$ cat config.mk
export PLATFORM = ihp-sg13g2
export DESIGN_NAME = onoff_vc_buffer
export DESIGN_NICKNAME = d
export VERILOG_FILES = /design/src/rtl/onoff_vc_buffer.sv
export SDC_FILE = /design/constraint.sdc
export NUM_CORES = 1
export LEC_CHECK = 0
export ABC_AREA = 0
export BUFFER_PORTS_ARGS = -buffer_cell sg13g2_buf_2
export CAP_MARGIN = 20
export CORE_MARGIN = 20
export CORE_UTILIZATION = 45
export DETAILED_ROUTE_END_ITERATION = 12
export GPL_TIMING_DRIVEN = 0
export PLACE_DENSITY = 0.66
export SYNTH_ARGS = -nofsm -noshare
export SYNTH_HDL_FRONTEND = slang
export SYNTH_SLANG_ARGS = --single-unit
export TNS_END_PERCENT = 30
$ cat constraint.sdc
create_clock -name clk -period 1.18 [get_ports clk]
set_input_delay 0.118 -clock clk [delete_from_list [all_inputs] [get_ports clk]]
set_output_delay 0.118 -clock clk [all_outputs]
set_load 0.005 [all_outputs]
$ cat src/rtl/onoff_vc_buffer.sv
// Per-VC input buffer with on/off (credit-free) flow control toward upstream.
// Each VC is an independent circular FIFO with a hysteresis ON/OFF state machine.
module onoff_vc_buffer #(
  parameter int VC_NUM        = 2,
  parameter int BUFFER_DEPTH  = 8,
  parameter int FLIT_WIDTH    = 32,
  parameter int OFF_THRESHOLD = 6,
  parameter int ON_THRESHOLD  = 2,
  localparam int VC_W         = (VC_NUM > 1) ? $clog2(VC_NUM) : 1
) (
  input  logic                  clk,
  input  logic                  rst,
  input  logic                  valid_i,
  input  logic [VC_W-1:0]       vc_id_i,
  input  logic [FLIT_WIDTH-1:0] flit_i,
  input  logic                  read_en_i,
  input  logic [VC_W-1:0]       read_vc_i,
  output logic [FLIT_WIDTH-1:0] flit_o,
  output logic                  flit_valid_o,
  output logic [VC_NUM-1:0]     on_off_o,
  output logic [VC_NUM-1:0]     empty_o,
  output logic                  overflow_o
);

  localparam int PTR_W = (BUFFER_DEPTH > 1) ? $clog2(BUFFER_DEPTH) : 1;
  localparam int CNT_W = $clog2(BUFFER_DEPTH + 1);

  localparam logic [CNT_W-1:0] FULL_CNT = CNT_W'(BUFFER_DEPTH);
  localparam logic [CNT_W-1:0] OFF_CNT  = CNT_W'(OFF_THRESHOLD);
  localparam logic [CNT_W-1:0] ON_CNT   = CNT_W'(ON_THRESHOLD);
  localparam logic [PTR_W-1:0] LAST_PTR = PTR_W'(BUFFER_DEPTH - 1);

  if (!(ON_THRESHOLD >= 0 && ON_THRESHOLD < OFF_THRESHOLD && OFF_THRESHOLD <= BUFFER_DEPTH))
  begin : g_paramCheck
    $error("onoff_vc_buffer: thresholds must satisfy 0 <= ON < OFF <= BUFFER_DEPTH");
  end

  typedef enum logic {
    ST_ON  = 1'b0,
    ST_OFF = 1'b1
  } fcState_t;

  logic [FLIT_WIDTH-1:0] r_mem       [VC_NUM][BUFFER_DEPTH];
  logic [PTR_W-1:0]      r_wrPtr     [VC_NUM];
  logic [PTR_W-1:0]      r_rdPtr     [VC_NUM];
  logic [CNT_W-1:0]      r_cnt       [VC_NUM];
  logic [CNT_W-1:0]      w_cntNext   [VC_NUM];
  fcState_t              r_state     [VC_NUM];
  fcState_t              w_stateNext [VC_NUM];
  logic [VC_NUM-1:0]     w_wrEn;
  logic [VC_NUM-1:0]     w_rdEn;
  logic                  w_drop;
  logic                  r_overflow;

  // Fullness is judged on the current count, so a same-cycle pop never frees room for a write.
  always_comb begin
    w_wrEn = '0;
    w_rdEn = '0;
    w_drop = 1'b0;
    for (int v = 0; v < VC_NUM; v++) begin
      w_cntNext[v] = r_cnt[v];
      if (valid_i && (vc_id_i == VC_W'(v))) begin
        if (r_cnt[v] == FULL_CNT) begin
          w_drop = 1'b1;
        end else begin
          w_wrEn[v] = 1'b1;
        end
      end
      if (read_en_i && (read_vc_i == VC_W'(v)) && (r_cnt[v] != '0)) begin
        w_rdEn[v] = 1'b1;
      end
      if (w_wrEn[v] && !w_rdEn[v]) begin
        w_cntNext[v] = r_cnt[v] + CNT_W'(1);
      end else if (!w_wrEn[v] && w_rdEn[v]) begin
        w_cntNext[v] = r_cnt[v] - CNT_W'(1);
      end
    end
  end

  always_comb begin
    for (int v = 0; v < VC_NUM; v++) begin
      w_stateNext[v] = r_state[v];
      case (r_state[v])
        ST_ON:   if (w_cntNext[v] >= OFF_CNT) w_stateNext[v] = ST_OFF;
        ST_OFF:  if (w_cntNext[v] <= ON_CNT)  w_stateNext[v] = ST_ON;
        default: w_stateNext[v] = ST_ON;
      endcase
    end
  end

  always_ff @(posedge clk or negedge rst) begin
    if (!rst) begin
      for (int v = 0; v < VC_NUM; v++) begin
        r_wrPtr[v] <= '0;
        r_rdPtr[v] <= '0;
        r_cnt[v]   <= '0;
        r_state[v] <= ST_ON;
      end
      r_overflow <= 1'b0;
    end else begin
      for (int v = 0; v < VC_NUM; v++) begin
        if (w_wrEn[v]) begin
          r_wrPtr[v] <= (r_wrPtr[v] == LAST_PTR) ? '0 : r_wrPtr[v] + PTR_W'(1);
        end
        if (w_rdEn[v]) begin
          r_rdPtr[v] <= (r_rdPtr[v] == LAST_PTR) ? '0 : r_rdPtr[v] + PTR_W'(1);
        end
        r_cnt[v]   <= w_cntNext[v];
        r_state[v] <= w_stateNext[v];
      end
      if (w_drop) begin
        r_overflow <= 1'b1;
      end
    end
  end

  // Storage carries no reset; contents are only observable through a nonzero count.
  always_ff @(posedge clk) begin
    for (int v = 0; v < VC_NUM; v++) begin
      if (w_wrEn[v]) begin
        r_mem[v][r_wrPtr[v]] <= flit_i;
      end
    end
  end

  always_comb begin
    for (int v = 0; v < VC_NUM; v++) begin
      on_off_o[v] = (r_state[v] == ST_ON);
      empty_o[v]  = (r_cnt[v] == '0);
    end
  end

  assign flit_o       = r_mem[read_vc_i][r_rdPtr[read_vc_i]];
  assign flit_valid_o = (r_cnt[read_vc_i] != '0);
  assign overflow_o   = r_overflow;

endmodule

==> flow_summary.json, run 1 <==
{
  "run_status": "finished, violations left",
  "violations": "max-fanout violations, negative setup slack",
  "io_buffers": 39,
  "coreArea_um2": 104000,
  "vias_per_cell": 6.33,
  "grt_pass1_vias": 18500,
  "cts.clk_slew.worst_paths_ns": 0.03,
  "cp.arrival_ns": 1.78,
  "vias": 18400,
  "ff_latch_area_um2": 26200,
  "maxSlewHeadroom": 0.779,
  "min_path_type": "in2reg",
  "fin_skew_ns": 0.00680,
  "slowest_delay_ns": 0.25,
  "n_tap_cell": 0,
  "gp_congestion": 0.471,
  "final_cells": 2902,
  "final_hold_viol_count": 0,
  "drv_cap": 0,
  "synth_top_area_frac": 0.553,
  "synth.most_common_cell": "mux2_1",
  "synth-simple-area-share": 0.0506,
  "fillCellCount": 4659,
  "ys_seq_area_frac": 0.553,
  "setup_viol": 497,
  "synth_compound_area_frac": 0.0567,
  "clock_sinks": 535,
  "yosysWarnings": 1,
  "die_h_um": 364,
  "routedWlPerCell_um": 41.4,
  "cp-end-kind": "primary output",
  "ir_worst_vdd_mv": 17.0,
  "io_pins": 76,
  "yosysTopAreaCell": "dfrbpq_1",
  "num_rows": 85,
  "p_total_mw": 85.9,
  "firstDrtPassIters": 5,
  "grt-ovfl-total": 0,
  "drc": 0,
  "clk_path_buf_depth": 3,
  "hpwl_um": 87600,
  "critPathTopFamily": "buffers and inverters",
  "clk_latency_ns": 0.34,
  "grt_use_total": 0.114,
  "cpMaxStageDelayCell": "a221oi_1",
  "htreeDepth": 4,
  "cp-start-kind": "flip-flop",
  "ys_ff_latch": 535,
  "synth_comb_area_leader": "multiplexers",
  "ys_types": 39,
  "cts_tree": "done",
  "slew_violations": 0,
  "cts_buffers": 84,
  "final_core_util": 0.614,
  "worstPathCellList": "mux2_1 > buf_8 > buf_16 > buf_16 > buf_16 > buf_16 > nand2b_1 > o21ai_1 > mux2_1 > a221oi_1 > buf_2",
  "synthesis.instances": 1958,
  "areaGrowthSynthToFinish_pct": 34.9,
  "required_ns": 1.06,
  "synth.cells.most_frequent": "602 x mux2_1, 535 x dfrbpq_1, 132 x nand2b_1",
  "min_period_ns": 1.89,
  "fin_nets": 2928,
  "netlist_area_um2": 47400,
  "cts-root-buf": "buf_16",
  "worst-path-buf-inv": 6,
  "yosys_most_used_dff": "dfrbpq_1",
  "multi_input_area_um2": 17900,
  "synth_top_cells_by_area": "dfrbpq_1 55%, mux2_1 23%, buf_8 3.4%, mux4_1 3.4%, nand2b_1 2.5%",
  "power.density_nw_per_um2": 1340,
  "drive_above_1_share": 0.177,
  "crit_fanout": 7,
  "grt_pass1_wl_um": 164000,
  "placedCellCount": 2667,
  "fin_ws_ns": -0.714,
  "tns_ns": -75.20,
  "initial_core_util": 0.455,
  "dieArea_um2": 133000,
  "critical_path_class": "reg2out",
  "first_iter_violations": 1144,
  "routed_wirelength_um": 120000,
  "synth-xor-area-share": 0.00398,
  "timing.final.crit_share": 1.61,
  "fmax_mhz": 528,
  "synth.area.mux_share": 0.265,
  "antenna_left": 0,
  "n_antenna_cell": 0,
  "grt_max_degree": 17,
  "tightestPinTransition_ns": 0.555,
  "antenna_found_initial": 0,
  "drv_fanout": 1,
  "dieWidth_um": 364,
  "power_leakage_nw": 3190,
  "rsz0062_at_grt": "true",
  "crit_top_cell": "buf_16",
  "syn_avg_cell_area_um2": 24.2
}
==> layout by cell type, fill, tap and decap left out, types with 8 or more instances in the layout <==
cell           Yosys  final
buf_16             5    206
buf_4             28     37
nand2b_1         132    132
inv_1             10     11
dfrbpq_1         535    526
mux2_1           602    602
dfrbpq_2           0      9
dlygate4sd3_1      0     32
a221oi_1          51     51
nor2b_1           29     24
tiehi              1    512
nand2_1           20     17
buf_2             41     68
o21ai_1          118    118
xnor2_1            8      8
a22oi_1           13     13
mux4_1            42     42
a21oi_2            2     11
a21oi_1           75     66
and3_1            10     10
nand3_1           10     10
buf_1             89    160
nor2_1            21     18
and2_1             9      8
buf_8             68    160
==> worst paths after layout <==
path                       startpoint      endpoint  slack [ns]  depth (start not counted)
min in group asynchronous         rst      r_cnt[2]        0.16                          2
max                        r_rdPtr[0]    flit_o[25]       -0.71                         11
min                           vc_id_i    overflow_o        0.08                          4
max reg2reg                  r_cnt[7]  r_mem[0][19]       -0.25                         10
min reg2reg                overflow_o    overflow_o        0.29                          2
max in group asynchronous         rst    r_wrPtr[5]        0.69                          3
==> cells by family (layout without fill, tap and decap cells) <==
| group | count (synthesis) | in the layout |
|---|---|---|
| xor+xnor | 13 | 13 |
| compound gates | 261 | 261 |
| other cells | 1 | 512 |
| simple gates | 261 | 261 |
| mux | 646 | 646 |
| flops | 535 | 535 |
| buf+inv | 241 | 674 |
==> timing repair <==
| action | CTS | global route |
|---|---|---|
| pin swaps | 37 | 22 |
| endpoints found under the setup margin | 555 | 534 |
| resized for setup | 480 | 206 |
| hold buffers | 32 | 0 |
| endpoints found under the hold margin | 181 | 0 |
| setup buffers | 46 | 77 |
==> sequential cells by signal, summed over array words and instances, names as in the netlist <==
register	count
r_wrPtr	6
r_rdPtr	6
r_mem	512
overflow_o	1
r_cnt	8
r_state	2
==> where the power goes <==
group,internal (mW),switching [mW],total (mW)
Clock,11.9,5.83,17.8
Combinational,16.9,11.8,28.7
Sequential,36.4,3.02,39.4
Total,65.3,20.6,85.9
==> worst reg2reg max path, stage delays in order (launching register included) <==
cell and delay, ns:
dfrbpq_1 0.18, buf_8 0.08, a21oi_2 0.15, buf_1 0.11, nand3_1 0.09, buf_1 0.10
or2_2 0.16, buf_16 0.10, buf_16 0.08, buf_8 0.10, mux2_1 0.15
==> layer usage <==
layer	GRT usage	routed length [um]	vias to the layer above
Metal5	0	7	-
Metal4	0.00784	6720	5
Metal3	0.178	51100	642
Metal2	0.280	62500	8873
Metal1	-	-	8845
==> layout make-up <==
| cell class | instances | share of cell area |
|---|---|---|
| Buffer | 214 | 0.0723 |
| Timing Repair Buffer | 352 | 0.109 |
| Clock inverter | 1 | 0.0000852 |
| Inverter | 10 | 0.000852 |
| Clock buffer | 97 | 0.0689 |
| Multi-Input combinational cell | 1181 | 0.281 |
| Sequential cell | 535 | 0.410 |
| Tie cell | 512 | 0.0582 |
==> through the flow <==
stage,hold slack (ns),area [um^2],setup WS [ns]
after global placement,0.279,51400,-0.809
after CTS,0.0228,61500,-0.793
after floorplan,0.215,51100,-0.0370
final,0.0755,63900,-0.714
after detailed placement,0.279,52600,-1.49
after global routing,0.0375,63900,-0.864
No activity file was read; power rests on OpenSTA's default activity.
==> run 2: changes to the inputs <==
- CTS_BUF_LIST: not set -> sg13g2_buf_8
==> flow_summary.json, run 2 (synthesis gave the netlist of run 1 again) <==
{
  "n_tap_cell": 0,
  "setup_viol": 471,
  "cp-end-kind": "primary output",
  "min_period_ns": 1.92,
  "violations": "max-fanout violations, negative setup slack",
  "cts.clk_slew.worst_paths_ns": 0.04,
  "dieArea_um2": 133000,
  "firstDrtPassIters": 5,
  "vias": 17800,
  "final_hold_viol_count": 0,
  "drc": 0,
  "tightestPinTransition_ns": 0.556,
  "routedWlPerCell_um": 40.4,
  "num_rows": 85,
  "n_antenna_cell": 0,
  "cts-root-buf": "buf_8",
  "cp.arrival_ns": 1.80,
  "power.density_nw_per_um2": 1290,
  "initial_core_util": 0.455,
  "rsz0062_at_grt": "true",
  "drv_fanout": 1,
  "coreArea_um2": 104000,
  "io_buffers": 39,
  "areaGrowthSynthToFinish_pct": 26.8,
  "mostFrequentLayoutCells": "602 x mux2_1, 527 x dfrbpq_1, 512 x tiehi",
  "drv_cap": 0,
  "drive_above_1_share": 0.172,
  "power_leakage_nw": 3300,
  "antenna_found_initial": 0,
  "fillCellCount": 5049,
  "tns_ns": -79.94,
  "clk_path_buf_depth": 3,
  "required_ns": 1.06,
  "slew_violations": 0,
  "fin_ws_ns": -0.743,
  "io_pins": 76,
  "routed_wirelength_um": 116000,
  "maxSlewHeadroom": 0.778,
  "antenna_left": 0,
  "cp-start-kind": "flip-flop",
  "largest_reg_flops": 512,
  "grt-ovfl-total": 0,
  "hpwl_um": 87600,
  "htreeDepth": 4,
  "fin_nets": 2894,
  "grt_pass1_vias": 18600,
  "grt_pass1_wl_um": 162000,
  "grt_max_degree": 17,
  "fmax_mhz": 520,
  "timing.final.crit_share": 1.63,
  "fin_skew_ns": 0.00981,
  "min_path_type": "in2reg",
  "final_common_cell": "mux2_1",
  "vias_per_cell": 6.21,
  "place_ws_ns": -1.49,
  "cts_buffers": 84,
  "die_h_um": 364,
  "critical_path_class": "reg2out",
  "grt_use_total": 0.112,
  "cts_tree": "done",
  "crit_fanout": 6,
  "run_status": "finished, violations left",
  "ir_worst_vdd_mv": 21.2,
  "first_iter_violations": 1055,
  "gp_congestion": 0.471,
  "clk_latency_ns": 0.38,
  "dieWidth_um": 364,
  "clock_sinks": 535
}
## run 2: cell type report
cell class	instances	area, um^2	area share
Inverter	10	54.4	0.000906
Clock buffer	97	2290	0.0381
Buffer	219	4280	0.0712
Multi-Input combinational cell	1181	17900	0.298
Tie cell	512	3720	0.0619
Timing Repair Buffer	313	5590	0.0930
Clock inverter	1	5.44	0.0000906
Sequential cell	535	26200	0.437
## run 2: path summary, 6_finish.rpt
check                          endpoint  slack [ns]  depth (start not counted)        from
max                           flit_o[0]       -0.74                          8  r_rdPtr[5]
min                          r_wrPtr[0]        0.08                          5     vc_id_i
max reg2reg                r_mem[0][14]       -0.31                         11    r_cnt[7]
min reg2reg                  overflow_o        0.29                          2  overflow_o
max in group asynchronous    r_state[1]        0.73                          3         rst
min in group asynchronous      r_cnt[3]        0.12                          2         rst
## run 2: critical path, stage by stage (launching register included)
cell and delay [ns]:
dfrbpq_2 0.20, buf_16 0.09, nor2b_2 0.10, a21oi_2 0.10, buf_8 0.10, buf_1 0.15, mux2_1 0.20, a221oi_1 0.32
buf_2 0.17
## run 2: routing by layer
layer | global-route usage | vias to the layer above | wire length [um]
Metal1 | - | 8758 | -
Metal3 | 0.179 | 467 | 50600
Metal2 | 0.273 | 8571 | 60500
Metal4 | 0.00717 | 2 | 4710
Metal5 | 0.0000257 | - | 2
## run 2: per-stage QoR
stage / utilization / power (mW) / std cells / hold WS [ns] / cell area [um^2]
after floorplan: - / 53.7 / 2469 / 0.215 / 51100
final: 0.577 / 77.4 / 2868 / 0.0788 / 60100
after detailed placement: 0.505 / 61.8 / 2667 / 0.279 / 52600
after global placement: 0.494 / 60.1 / 2508 / 0.279 / 51400
after global routing: 0.577 / 80.3 / 2868 / 0.0574 / 60100
after CTS: 0.567 / 76.4 / 2836 / 0.0303 / 59000
## run 2: timing repair
action	in CTS	in global routing
setup endpoints to repair	556	533
pin swaps	32	22
setup buffers	48	36
hold buffers	34	0
gates resized for setup	462	96
hold endpoints to repair	203	0
## run 2: power breakdown
group / switching [mW] / internal, mW
sequential: 2.98 / 36.4
clock: 4.78 / 6.04
combinational: 11.3 / 15.9
